<file path="src/rtl/imem_port_arbiter.sv">
// rtl/imem_port_arbiter.sv - per-cycle arbiter sharing one instruction memory port between fetch and loader
// Tracks in-flight reads in a MEM_LAT-deep {valid, owner} pipe so each response returns to its issuer.
module imem_port_arbiter #(
  parameter int AW          = 32,
  parameter int DW          = 32,
  parameter int MEM_LAT     = 1,
  parameter int LOADER_PRIO = 1,
  parameter int STARVE_MAX  = 4
) (
  input  logic          clk,
  input  logic          rst,
  input  logic          f_req,
  input  logic [AW-1:0] f_addr,
  output logic          f_gnt,
  output logic          f_rvalid,
  output logic [DW-1:0] f_rdata,
  input  logic          l_req,
  input  logic          l_we,
  input  logic [AW-1:0] l_addr,
  input  logic [DW-1:0] l_wdata,
  output logic          l_gnt,
  output logic          l_rvalid,
  output logic [DW-1:0] l_rdata,
  output logic          m_req,
  output logic          m_we,
  output logic [AW-1:0] m_addr,
  output logic [DW-1:0] m_wdata,
  input  logic [DW-1:0] m_rdata,
  output logic          busy
);

  localparam int CW = 4;

  logic [CW-1:0]      starve_q, starve_d;
  logic               rr_fetch_q, rr_fetch_d;
  logic [MEM_LAT-1:0] vld_q, vld_d;
  logic [MEM_LAT-1:0] own_q, own_d;
  logic               fetch_wins;

  always_ff @(posedge clk or posedge rst) begin
    if (rst) begin
      starve_q   <= '0;
      rr_fetch_q <= 1'b1;
      vld_q      <= '0;
      own_q      <= '0;
    end else begin
      starve_q   <= starve_d;
      rr_fetch_q <= rr_fetch_d;
      vld_q      <= vld_d;
      own_q      <= own_d;
    end
  end

  always_comb begin
    fetch_wins = f_req;
    if (f_req && l_req) begin
      if (LOADER_PRIO != 0) fetch_wins = (starve_q == CW'(STARVE_MAX));
      else                  fetch_wins = rr_fetch_q;
    end

    f_gnt   = ~rst & f_req & fetch_wins;
    l_gnt   = ~rst & l_req & ~fetch_wins;
    m_req   = f_gnt | l_gnt;
    m_we    = l_gnt & l_we;
    m_addr  = f_gnt ? f_addr : (l_gnt ? l_addr : '0);
    m_wdata = l_gnt ? l_wdata : '0;

    starve_d = '0;
    if (f_req && !f_gnt)
      starve_d = (starve_q == CW'(STARVE_MAX)) ? starve_q : starve_q + 1'b1;

    // Pointer only moves when someone is actually granted.
    rr_fetch_d = rr_fetch_q;
    if (f_gnt)      rr_fetch_d = 1'b0;
    else if (l_gnt) rr_fetch_d = 1'b1;

    vld_d    = '0;
    own_d    = '0;
    vld_d[0] = m_req & ~m_we;
    own_d[0] = l_gnt;
    for (int i = 1; i < MEM_LAT; i++) begin
      vld_d[i] = vld_q[i-1];
      own_d[i] = own_q[i-1];
    end

    f_rvalid = vld_q[MEM_LAT-1] & ~own_q[MEM_LAT-1];
    l_rvalid = vld_q[MEM_LAT-1] &  own_q[MEM_LAT-1];
    f_rdata  = f_rvalid ? m_rdata : '0;
    l_rdata  = l_rvalid ? m_rdata : '0;
    busy     = |vld_q;
  end

endmodule

</file>
<file path="config.mk">
export PLATFORM = asap7
export DESIGN_NAME = imem_port_arbiter
export DESIGN_NICKNAME = d
export VERILOG_FILES = /design/src/rtl/imem_port_arbiter.sv
export SDC_FILE = /design/constraint.sdc
export NUM_CORES = 1
export LEC_CHECK = 0
export BUFFER_PORTS_ARGS = -buffer_cell BUFx2_ASAP7_75t_R
export CAP_MARGIN = 30
export CORE_MARGIN = 1
export CORE_UTILIZATION = 37
export CORNER = BC
export CTS_CLUSTER_SIZE = 24
export DETAILED_ROUTE_END_ITERATION = 8
export PLACE_DENSITY = 0.9
export SETUP_SLACK_MARGIN = 10.0
export SYNTH_ARGS = -nofsm -noshare
export SYNTH_HDL_FRONTEND = slang
export SYNTH_SLANG_ARGS = --single-unit
</file>
<file path="constraint.sdc">
# times in ps, capacitances in fF
create_clock -name clk -period 420 [get_ports clk]
set_input_delay 21 -clock clk [delete_from_list [all_inputs] [get_ports clk]]
set_output_delay 21 -clock clk [all_outputs]
set_load 0.5 [all_outputs]
</file>
==> out/qor.yml, run 1 <==
insertion_delay_ps: 26
power_leakage_nw: 30.5
ioPinCount: 268
drc: 0
gp_congestion: 0.593
drive_gt1_share_pct: 80.8
antenna_left: 0
die_area_sq_um: 105
initial_core_util_pct: 38.0
start_kind: "register"
ys_types: 23
worstPathArrival_ps: 218
yosysSeqAreaShare_pct: 9.07
worstHoldPathType: "primary input to async pin"
grt_pass1_vias: 3173
ys_ff_latch: 6
via_per_inst: 6.33
fin_crit_ps: 239
post_cts_resize_count: 0
slew_headroom_pct: 48.5
slew_viol_final: 0
dieHeight_um: 10.2
top_layer: "M5"
grt_first_pass_wirelength_um: 1470
drt-pass1-iter-count: 4
cts_made_buffers: 3
grt_max_degree: 44
final_cell_mix: "BUFx2 (270), AND2x2 (73), AND3x1 (34)"
cts_tree: "built"
syn_area_sq_um: 25.1
yosysTopAreaCell: "AND2x2"
dp_worst_setup_slack_ps: 208
wl_m2_um: 303
vias: 3373
wl_m4_um: 177
rsz0062_at_grt: "no"
reg2reg_slack_ps: 235
chipWidth_um: 10.2
htreeDepth: 1
coreArea_sq_um: 66.0
dp_hpwl_um: 887
power_density_nw_per_um2: 3160
crit_required_ps: 399
period_share_pct: 57.0
ctsHoldBuffers: 0
timing.rr.start: "starve_q[1]"
rows: 30
cp-end-kind: "primary output"
path_class: "register to primary output"
endpoint: "m_addr[13]"
wire_per_inst_um: 1.95
syn-instance-count: 223
yosys_warnings: 1
grt_overflow: 0
clk_pin_slew_ps: 9
m3_length_um: 421
diodes: 0
syn_avg_cell_area_sq_um: 0.112
clock-sinks: 6
syn_to_final_growth_pct: 74.6
tns_ps: 0
drv_cap: 0
crit_start: "starve_q[0]"
fillers: 379
crit_fanout: 32
io_buffer_count: 267
layout_commonest_cell: "BUFx2"
status: "finished clean"
drt_iter0_markers: 154
grt_usage_pct: 10.8
cts_setup_buffers: 0
setup_ws_ps: 181
dominantRegCellSynth: "DFFASRHQNx1"
fmax_mhz: 4180
cts_max_path_buffers: 2
hold_viol_final: 0
synth.top_cell.area_share_pct: 25.5
finalWirelength_um: 1040
setup_viol: 0
fin_nets: 608
synthTopCellsByArea: "AND2x2 (25%), AND2x4 (17%), AO32x1 (15%)"
finalClockSkew_ps: 0.997
synthArstFlopShare_pct: 100
reg2reg_depth: 4
cts-root-buf: "BUFx2"
reg2reg_to: "starve_q[0]"
ir_drop_v: 0.000980
worst_slew_pin_slew_ps: 165
-- state kept, by name (all words and copies together), names as in the netlist --
register,count
own_q,1
busy,1
starve_q,4
-- cell families (layout without fill, tap and decap cells) --
| family | Yosys count | count (layout) | synth area share (%) |
|---|---|---|---|
| compound gates | 39 | 39 | 19.0 |
| xor+xnor | 2 | 2 | 1.28 |
| buf+inv | 33 | 278 | 13.5 |
| flops | 6 | 6 | 9.07 |
| other cells | 1 | 6 | 0.174 |
| simple gates | 142 | 142 | 57.0 |
-- synth_stat cells, drive strengths merged, types with 2 or more instances --
| library cell | number |
|---|---|
| AO32 | 32 |
| XOR2 | 2 |
| DFFASRHQN | 6 |
| NAND2 | 2 |
| AND2 | 102 |
| AND3 | 35 |
| INV | 6 |
| BUF | 27 |
| OR3 | 2 |
-- cell type report --
cell class,instances,area [sq um],share of cell area (%)
Clock buffer,3,0.219,0.500
Sequential cell,6,2.27,5.19
Inverter,6,0.262,0.599
Multi-Input combinational cell,183,19.4,44.3
Tie cell,6,0.262,0.599
Tap cell,60,1.75,4.00
Timing Repair Buffer,269,19.6,44.9
-- worst min-delay path by stage --
stage           from          end  slack, ps  depth (start not counted)
2_1_floorplan  l_req         busy         37                          2
3_3_place_gp     rst  starve_q[3]         48                          3
3_5_place_dp     rst  starve_q[3]         48                          3
4_1_cts          rst  starve_q[3]         21                          3
5_1_grt          rst  starve_q[3]         19                          3
6_report         rst  starve_q[3]         18                          3
-- through the flow --
stage                     area, sq um  std cells  util [%]  hold WS [ps]  total power, W
after floorplan                  25.3        228         -          36.5       0.0000753
after global placement           43.6        530      66.0          47.7        0.000120
after detailed placement         43.6        530      66.0          48.3        0.000121
after CTS                        43.8        533      66.3          20.8        0.000139
after global routing             43.8        533      66.3          18.8        0.000144
final                            43.8        533      66.3          17.6        0.000138
-- critical path, cell delays in order, from the launching register on --
cell         delay (ps)
DFFASRHQNx1          61
NAND2x2              19
OA31x2               47
AO32x1               30
AND2x2               15
BUFx2                13
-- per-layer routing --
| layer | vias to the layer above | GRT usage (%) |
|---|---|---|
| M2 | 1554 | 21.0 |
| M4 | 156 | 5.61 |
| M7 | - | 0 |
| M3 | 390 | 20.6 |
| M6 | 0 | 0 |
| M1 | 1273 | - |
| M5 | 0 | 5.92 |
-- power breakdown --
group	switching, W	internal, W
Clock	0.00000768	0.00000948
Sequential	0.00000181	0.0000153
Combinational	0.0000392	0.0000648
Total	0.0000487	0.0000895
(Power assumes the default switching activity.)
==> run 2, diff against run 1 <==
CORE_UTILIZATION = 31   (was 37)
PLACE_DENSITY = 0.8   (was 0.9)
clock period = 206 ps   (was 420 ps; I/O delays follow)
==> run 2 against run 1 <==
Net effect: global-route usage fell by 0.67 points; critical path depth rose by 1; setup slack got worse by 170 ps; die area rose by 15%; via count rose by 4.3%; flip-flop and latch count did not move.
==> out/qor.yml, run 2 (same netlist as run 1, synthesis figures left out) <==
status: "finished clean"
worstHoldPathType: "primary input to register"
rsz0062_at_grt: "yes"
slew_headroom_pct: 75.7  # +27 points
grt_overflow: 0  # unchanged
crit_fanout: 8  # -75%
largest_register_ffs: 4  # unchanged
fin_nets: 631  # +3.8%
cts_max_path_buffers: 2  # unchanged
setup_viol: 0  # unchanged
grt_usage_pct: 10.1  # -0.67 points
clock-sinks: 6  # unchanged
ctsHoldBuffers: 0  # unchanged
wire_per_inst_um: 2.10  # +7.6%
syn_to_final_growth_pct: 91.3
antenna_left: 0  # unchanged
rows: 33  # +10%
final_cell_mix: "BUFx2 (234), AND2x2 (72), BUFx3 (48)"
crit_required_ps: 196  # -203 ps
initial_core_util_pct: 31.4  # -6.6 points
slowest_delay_ps: 53  # -8 ps
vias: 3519  # +4.3%
regMostFlops: "starve_q"
m3_length_um: 516  # +23%
tns_ps: 0  # unchanged
io_buffer_count: 267  # unchanged
power_leakage_nw: 34.4  # +13%
path_class: "register to primary output"
die_area_sq_um: 121  # +15%
clk_pin_slew_ps: 9  # about the same
dp.cells: 541  # +2.1%
grt_pass1_vias: 3259  # +2.7%
fmax_mhz: 5010
layout_commonest_cell: "BUFx2"
p_total_w: 0.000311  # +120%
drive_gt1_share_pct: 82.3  # +1.5 points
diodes: 0  # unchanged
insertion_delay_ps: 26  # about the same
drc: 0  # unchanged
worst_slew_pin_slew_ps: 77.9  # -87.0 ps
wl_m4_um: 185  # +4.5%
crit_chain: "NAND2x2 -> BUFx6f -> OA31x2 -> AO32x1 -> AND2x2 -> BUFx3"
cts_made_buffers: 3  # unchanged
drt_iter0_markers: 165  # +7.1%
cts-root-buf: "BUFx2"
gp_congestion: 0.606  # +2.1%
wl_m2_um: 349  # +15%
grt_first_pass_wirelength_um: 1630  # +11%
fin_crit_ps: 200
finalWirelength_um: 1180  # +13%
dp_hpwl_um: 904  # +1.9%
cts_tree: "built"
start_kind: "register"
drv_cap: 0  # unchanged
slew_viol_final: 0  # unchanged
worstPathArrival_ps: 190  # -29 ps
power_density_nw_per_um2: 6480  # +110%
cp_slowest_cell: "DFFASRHQNx1"
coreArea_sq_um: 79.9  # +21%
htreeDepth: 1  # unchanged
grt_max_degree: 43  # -2.3%
fillers: 456  # +20%
via_per_inst: 6.26  # -1.1%
ioPinCount: 268  # unchanged
cp-end-kind: "primary output"
chipWidth_um: 11.0  # +7.4%
stdcell_count: 562  # +5.4%
period_share_pct: 97.0
drt-pass1-iter-count: 4  # unchanged
dieHeight_um: 11.0  # +7.4%
hold_viol_final: 0  # unchanged
ir_drop_v: 0.00166  # +69%
finalClockSkew_ps: 1.19  # +0.197 ps
==> run 2: per-layer routing <==
layer / part of all wire (%) / vias up / GRT usage [%]
M3: 44 / 398 / 19.5
M2: 30 / 1623 / 19.4
M1: - / 1340 / -
M6: 0 / 0 / 0
M4: 16 / 158 / 5.29
M7: 0 / - / 0
M5: 11 / 0 / 5.70
==> run 2: worst paths after layout <==
kind / to / slack (ps) / start / cells past startpoint
worst max-delay path: m_addr[3] / 6 / starve_q[3] / 6
min in group asynchronous: starve_q[3] / 23 / rst / 3
worst min register to register: starve_q[2] / 63 / starve_q[2] / 3
worst min-delay path: busy / 15 / l_we / 4
max in group asynchronous: busy / 163 / rst / 3
worst max register to register: starve_q[0] / 31 / starve_q[3] / 6
==> run 2: final cells by class <==
type,count,area (sq um),area share (%)
Clock buffer,3,0.219,0.456
Tap cell,66,1.92,4.01
Timing Repair Buffer,284,21.8,45.4
Tie cell,6,0.262,0.547
Multi-Input combinational cell,191,21.2,44.3
Inverter,6,0.277,0.578
Sequential cell,6,2.27,4.74
==> run 2: stage by stage <==
step | instance area (sq um) | setup WS, ps | hold WS [ps] | util [%]
after global placement | 44.2 | 24.6 | 39.9 | 55.3
after CTS | 45.3 | 3.66 | 14.8 | 56.7
after floorplan | 25.3 | 45.7 | 25.8 | -
after detailed placement | 44.2 | 21.5 | 40.3 | 55.3
final | 48.0 | 6.20 | 15.4 | 60.1
after global routing | 48.0 | 2.05 | 15.2 | 60.1
==> run 2: where the power goes <==
| part | internal, W | leakage [nW] | switching (W) |
|---|---|---|---|
| combinational | 0.000150 | 33.6 | 0.0000925 |
| clock | 0.0000193 | 0.130 | 0.0000155 |
| sequential | 0.0000311 | 0.634 | 0.00000244 |
| total | 0.000200 | 34.4 | 0.000110 |
==> run 2: worst max-delay path: cells and delay by family (launching register included) <==
kind                   cells  cell delay [ps]
buffers and inverters      2               29
AO/OA/AOI/OAI              2               45
AND/OR/NAND/NOR            2               34
flip-flops                 1               53
==> run 2: what timing repair did <==
action,CTS,global route
setup buffers,2,8
setup endpoints to repair,67,65
gates cloned,3,5
resized for setup,1,45
pin swaps,3,43
==> run 3, diff against run 2 <==
ABC_AREA = 1   (was not set)
CORE_UTILIZATION = 33   (was 31)
TNS_END_PERCENT = 10   (was not set)
==> run 3 against run 2 <==
Net effect: flip-flop and latch count unchanged; largest power group unchanged; sequential power about the same; sequential share of layout area is 0.34 points lower; via count down 5.0%.
==> out/qor.yml, run 3 <==
status: "finished clean"
power_density_nw_per_um2: 6160  # -4.9%
tns_ps: 0  # unchanged
drt_iter0_markers: 80  # -52%
cts-root-buf: "BUFx2"
syn_to_final_growth_pct: 80.1
synth.top_cell.area_share_pct: 21.6  # -3.8 points
worstPathArrival_ps: 194  # +5 ps
crit_chain: "BUFx3 -> NOR2x2 -> NAND2x2 -> AOI21x1 -> BUFx3 -> NAND3x1 -> NAND2x1 -> BUFx2"
crit_buf_inv: 3  # +1
dp_hpwl_um: 916  # +1.3%
clk_pin_slew_ps: 9  # about the same
period_share_pct: 99.4  # +2.4 points
drt-pass1-iter-count: 4  # unchanged
fmax_mhz: 4880  # -2.4%
diodes: 0  # unchanged
syn_avg_cell_area_sq_um: 0.113  # about the same
yosys_warnings: 1  # unchanged
regMostFlops: "starve_q"
largest_register_ffs: 4  # unchanged
drv_cap: 0  # unchanged
grt_first_pass_wirelength_um: 1560  # -4.4%
hold_viol_final: 0  # unchanged
synth.most_common_cell: "NAND2x1"
ir_drop_v: 0.00148  # -11%
vias: 3343  # -5.0%
ioPinCount: 268  # unchanged
setup_viol: 0  # unchanged
sw_frac_of_total_pct: 40.1  # +4.6 points
fillers: 462  # +1.3%
rsz0062_at_grt: "yes"
grt_pass1_vias: 3405  # +4.5%
ys_ff_latch: 6  # unchanged
worst_slew_pin_slew_ps: 97.7  # +19.8 ps
drive_gt1_share_pct: 70.6  # -12 points
io_buffer_count: 267  # unchanged
gp_congestion: 0.584  # -3.5%
drc: 0  # unchanged
wl_m4_um: 227  # +23%
start_kind: "register"
m3_length_um: 441  # -15%
critical-path-top-delay-family: "buffers and inverters"
synthTopCellsByCount: "NAND2x1 (71), AND2x2 (39), AND3x1 (32), NAND3x1 (32), AND2x4 (28)"
dominantRegCellSynth: "DFFASRHQNx1"
power_switching_w: 0.000128  # +16%
yosysTopAreaCell: "NAND2x1"
internal-power_w: 0.000191  # -4.8%
fin_area_sq_um: 51.7  # +7.7%
reg2reg_slack_ps: 49  # +18 ps
cts_made_buffers: 3  # unchanged
cts_max_path_buffers: 2  # unchanged
insertion_delay_ps: 26  # about the same
htreeDepth: 1  # unchanged
dieHeight_um: 11.3  # +3.0%
wl_m2_um: 300  # -14%
rows: 34  # +3.0%
cts_tree: "built"
coreArea_sq_um: 85.3  # +6.8%
ys_types: 21  # -8.7%
slowest_delay_ps: 45  # -8 ps
chipWidth_um: 11.3  # +3.0%
syn_area_sq_um: 28.7  # +14%
wire_per_inst_um: 1.79  # -14%
finalWirelength_um: 1070  # -9.0%
syn-instance-count: 255  # +14%
synthTopCellsByArea: "NAND2x1 (22%), NAND3x1 (18%), AND2x4 (14%)"
p_total_w: 0.000319  # +2.5%
layout_commonest_cell: "BUFx2"
grt_overflow: 0  # unchanged
cp-end-kind: "primary output"
fin_nets: 665  # +5.4%
power_leakage_nw: 37.3  # +8.6%
setup_ws_ps: 1.25  # -4.96 ps
synthArstFlopShare_pct: 100  # unchanged
slew_viol_final: 0  # unchanged
worstHoldPathType: "primary input to register"
crit_fanout: 6  # -2
dpl_cell_area_sq_um: 48.6  # +10%
cp_common_cell: "BUFx3"
grt_usage_pct: 9.38  # -0.76 points
die_area_sq_um: 128  # +6.1%
antenna_left: 0  # unchanged
initial_core_util_pct: 33.7  # +2.3 points
path_class: "register to primary output"
clock-sinks: 6  # unchanged
power_frac_clock_pct: 11.0  # -0.2 points
crit_required_ps: 196  # about the same
post-route-util_pct: 60.6  # +0.54 points
cp_slowest_cell: "DFFASRHQNx1"
grt_max_degree: 42  # -2.3%
via_per_inst: 5.59  # -11%
finalClockSkew_ps: 1.15  # -0.0409 ps
yosysSeqAreaShare_pct: 7.93  # -1.1 points
slew_headroom_pct: 69.5  # -6.2 points
final_cell_mix: "BUFx2 (269), NAND2x1 (68), AND2x2 (39)"
dp_worst_setup_slack_ps: 25.3  # +3.82 ps
comb_power_share_pct: 78.5  # +0.5 points
p_seq_share_pct: 10.6  # -0.2 points
fin_crit_ps: 205  # +4.96 ps
[run 3: cell count changes after synthesis, sizes merged, moves of 2 or more]
cell	before	now
AND2	102	67
AND3	35	32
AO32	32	0
AOI21	1	3
BUF	27	23
NAND2	2	71
NAND3	0	32
NOR2	1	7
OR3	2	0
[run 3: final cells by class]
class | instances | area, sq um | area share, %
sequential | 6 | 2.27 | 4.40
tie | 6 | 0.262 | 0.508
inverter | 7 | 0.350 | 0.677
clock buffer | 3 | 0.219 | 0.423
multi-input combinational | 218 | 24.1 | 46.6
timing repair buffer | 290 | 22.5 | 43.5
tap | 68 | 1.98 | 3.84
[run 3: metrics by stage]
stage               std cells  hold WS (ps)
CTS                       594          2.75
global placement          580          19.1
global route              598          2.51
floorplan                 260          5.58
finish                    598          2.65
detailed placement        580          19.5
[run 3: final timing paths]
path                                  start           to  cells past startpoint
worst max-delay path            starve_q[2]    m_addr[1]                      8
worst min-delay path                   l_we         busy                      3
worst max register to register  starve_q[2]         busy                      7
worst min register to register  starve_q[0]  starve_q[0]                      3
max in group asynchronous               rst        own_q                      3
min in group asynchronous               rst  starve_q[0]                      3
[run 3: tightest hold or removal path, cell delays in order]
cell	delay (ps)
BUFx2	10
BUFx2	13
AOI21x1	7
[run 3: cell families (layout without fill, tap and decap cells)]
| kind of cell | after synthesis | in the layout | synth area share (%) |
|---|---|---|---|
| other | 1 | 6 | 0.152 |
| and+or+nand+nor | 210 | 210 | 77.8 |
| DFF | 6 | 6 | 7.93 |
| buffers and inverters | 30 | 300 | 10.6 |
| AOI/OAI and AO/OA | 6 | 6 | 2.34 |
| xor gates and xnor gates | 2 | 2 | 1.12 |
[run 3: power by group through the flow]
stage               sequential [W]  combinational, W   clock, W
floorplan                0.0000347          0.000116          0
global placement         0.0000344          0.000228          0
detailed placement       0.0000345          0.000230          0
CTS                      0.0000336          0.000243  0.0000352
global route             0.0000338          0.000261  0.0000367
finish                   0.0000336          0.000250  0.0000350
[run 3: routing by layer]
layer	global-route usage (%)	vias to the layer above	share of wire [%]
M6	0	0	0
M3	17.8	334	41
M4	7.81	111	21
M1	-	1344	-
M7	0	-	0
M2	15.7	1554	28
M5	5.30	0	9.5
[run 3: repair_timing]
action,CTS,global route
hold endpoints to repair,1,0
resized for setup,15,18
gates cloned,4,3
setup buffers,6,1
pin swaps,6,8
endpoints found under the setup margin,66,67
hold buffers,1,0
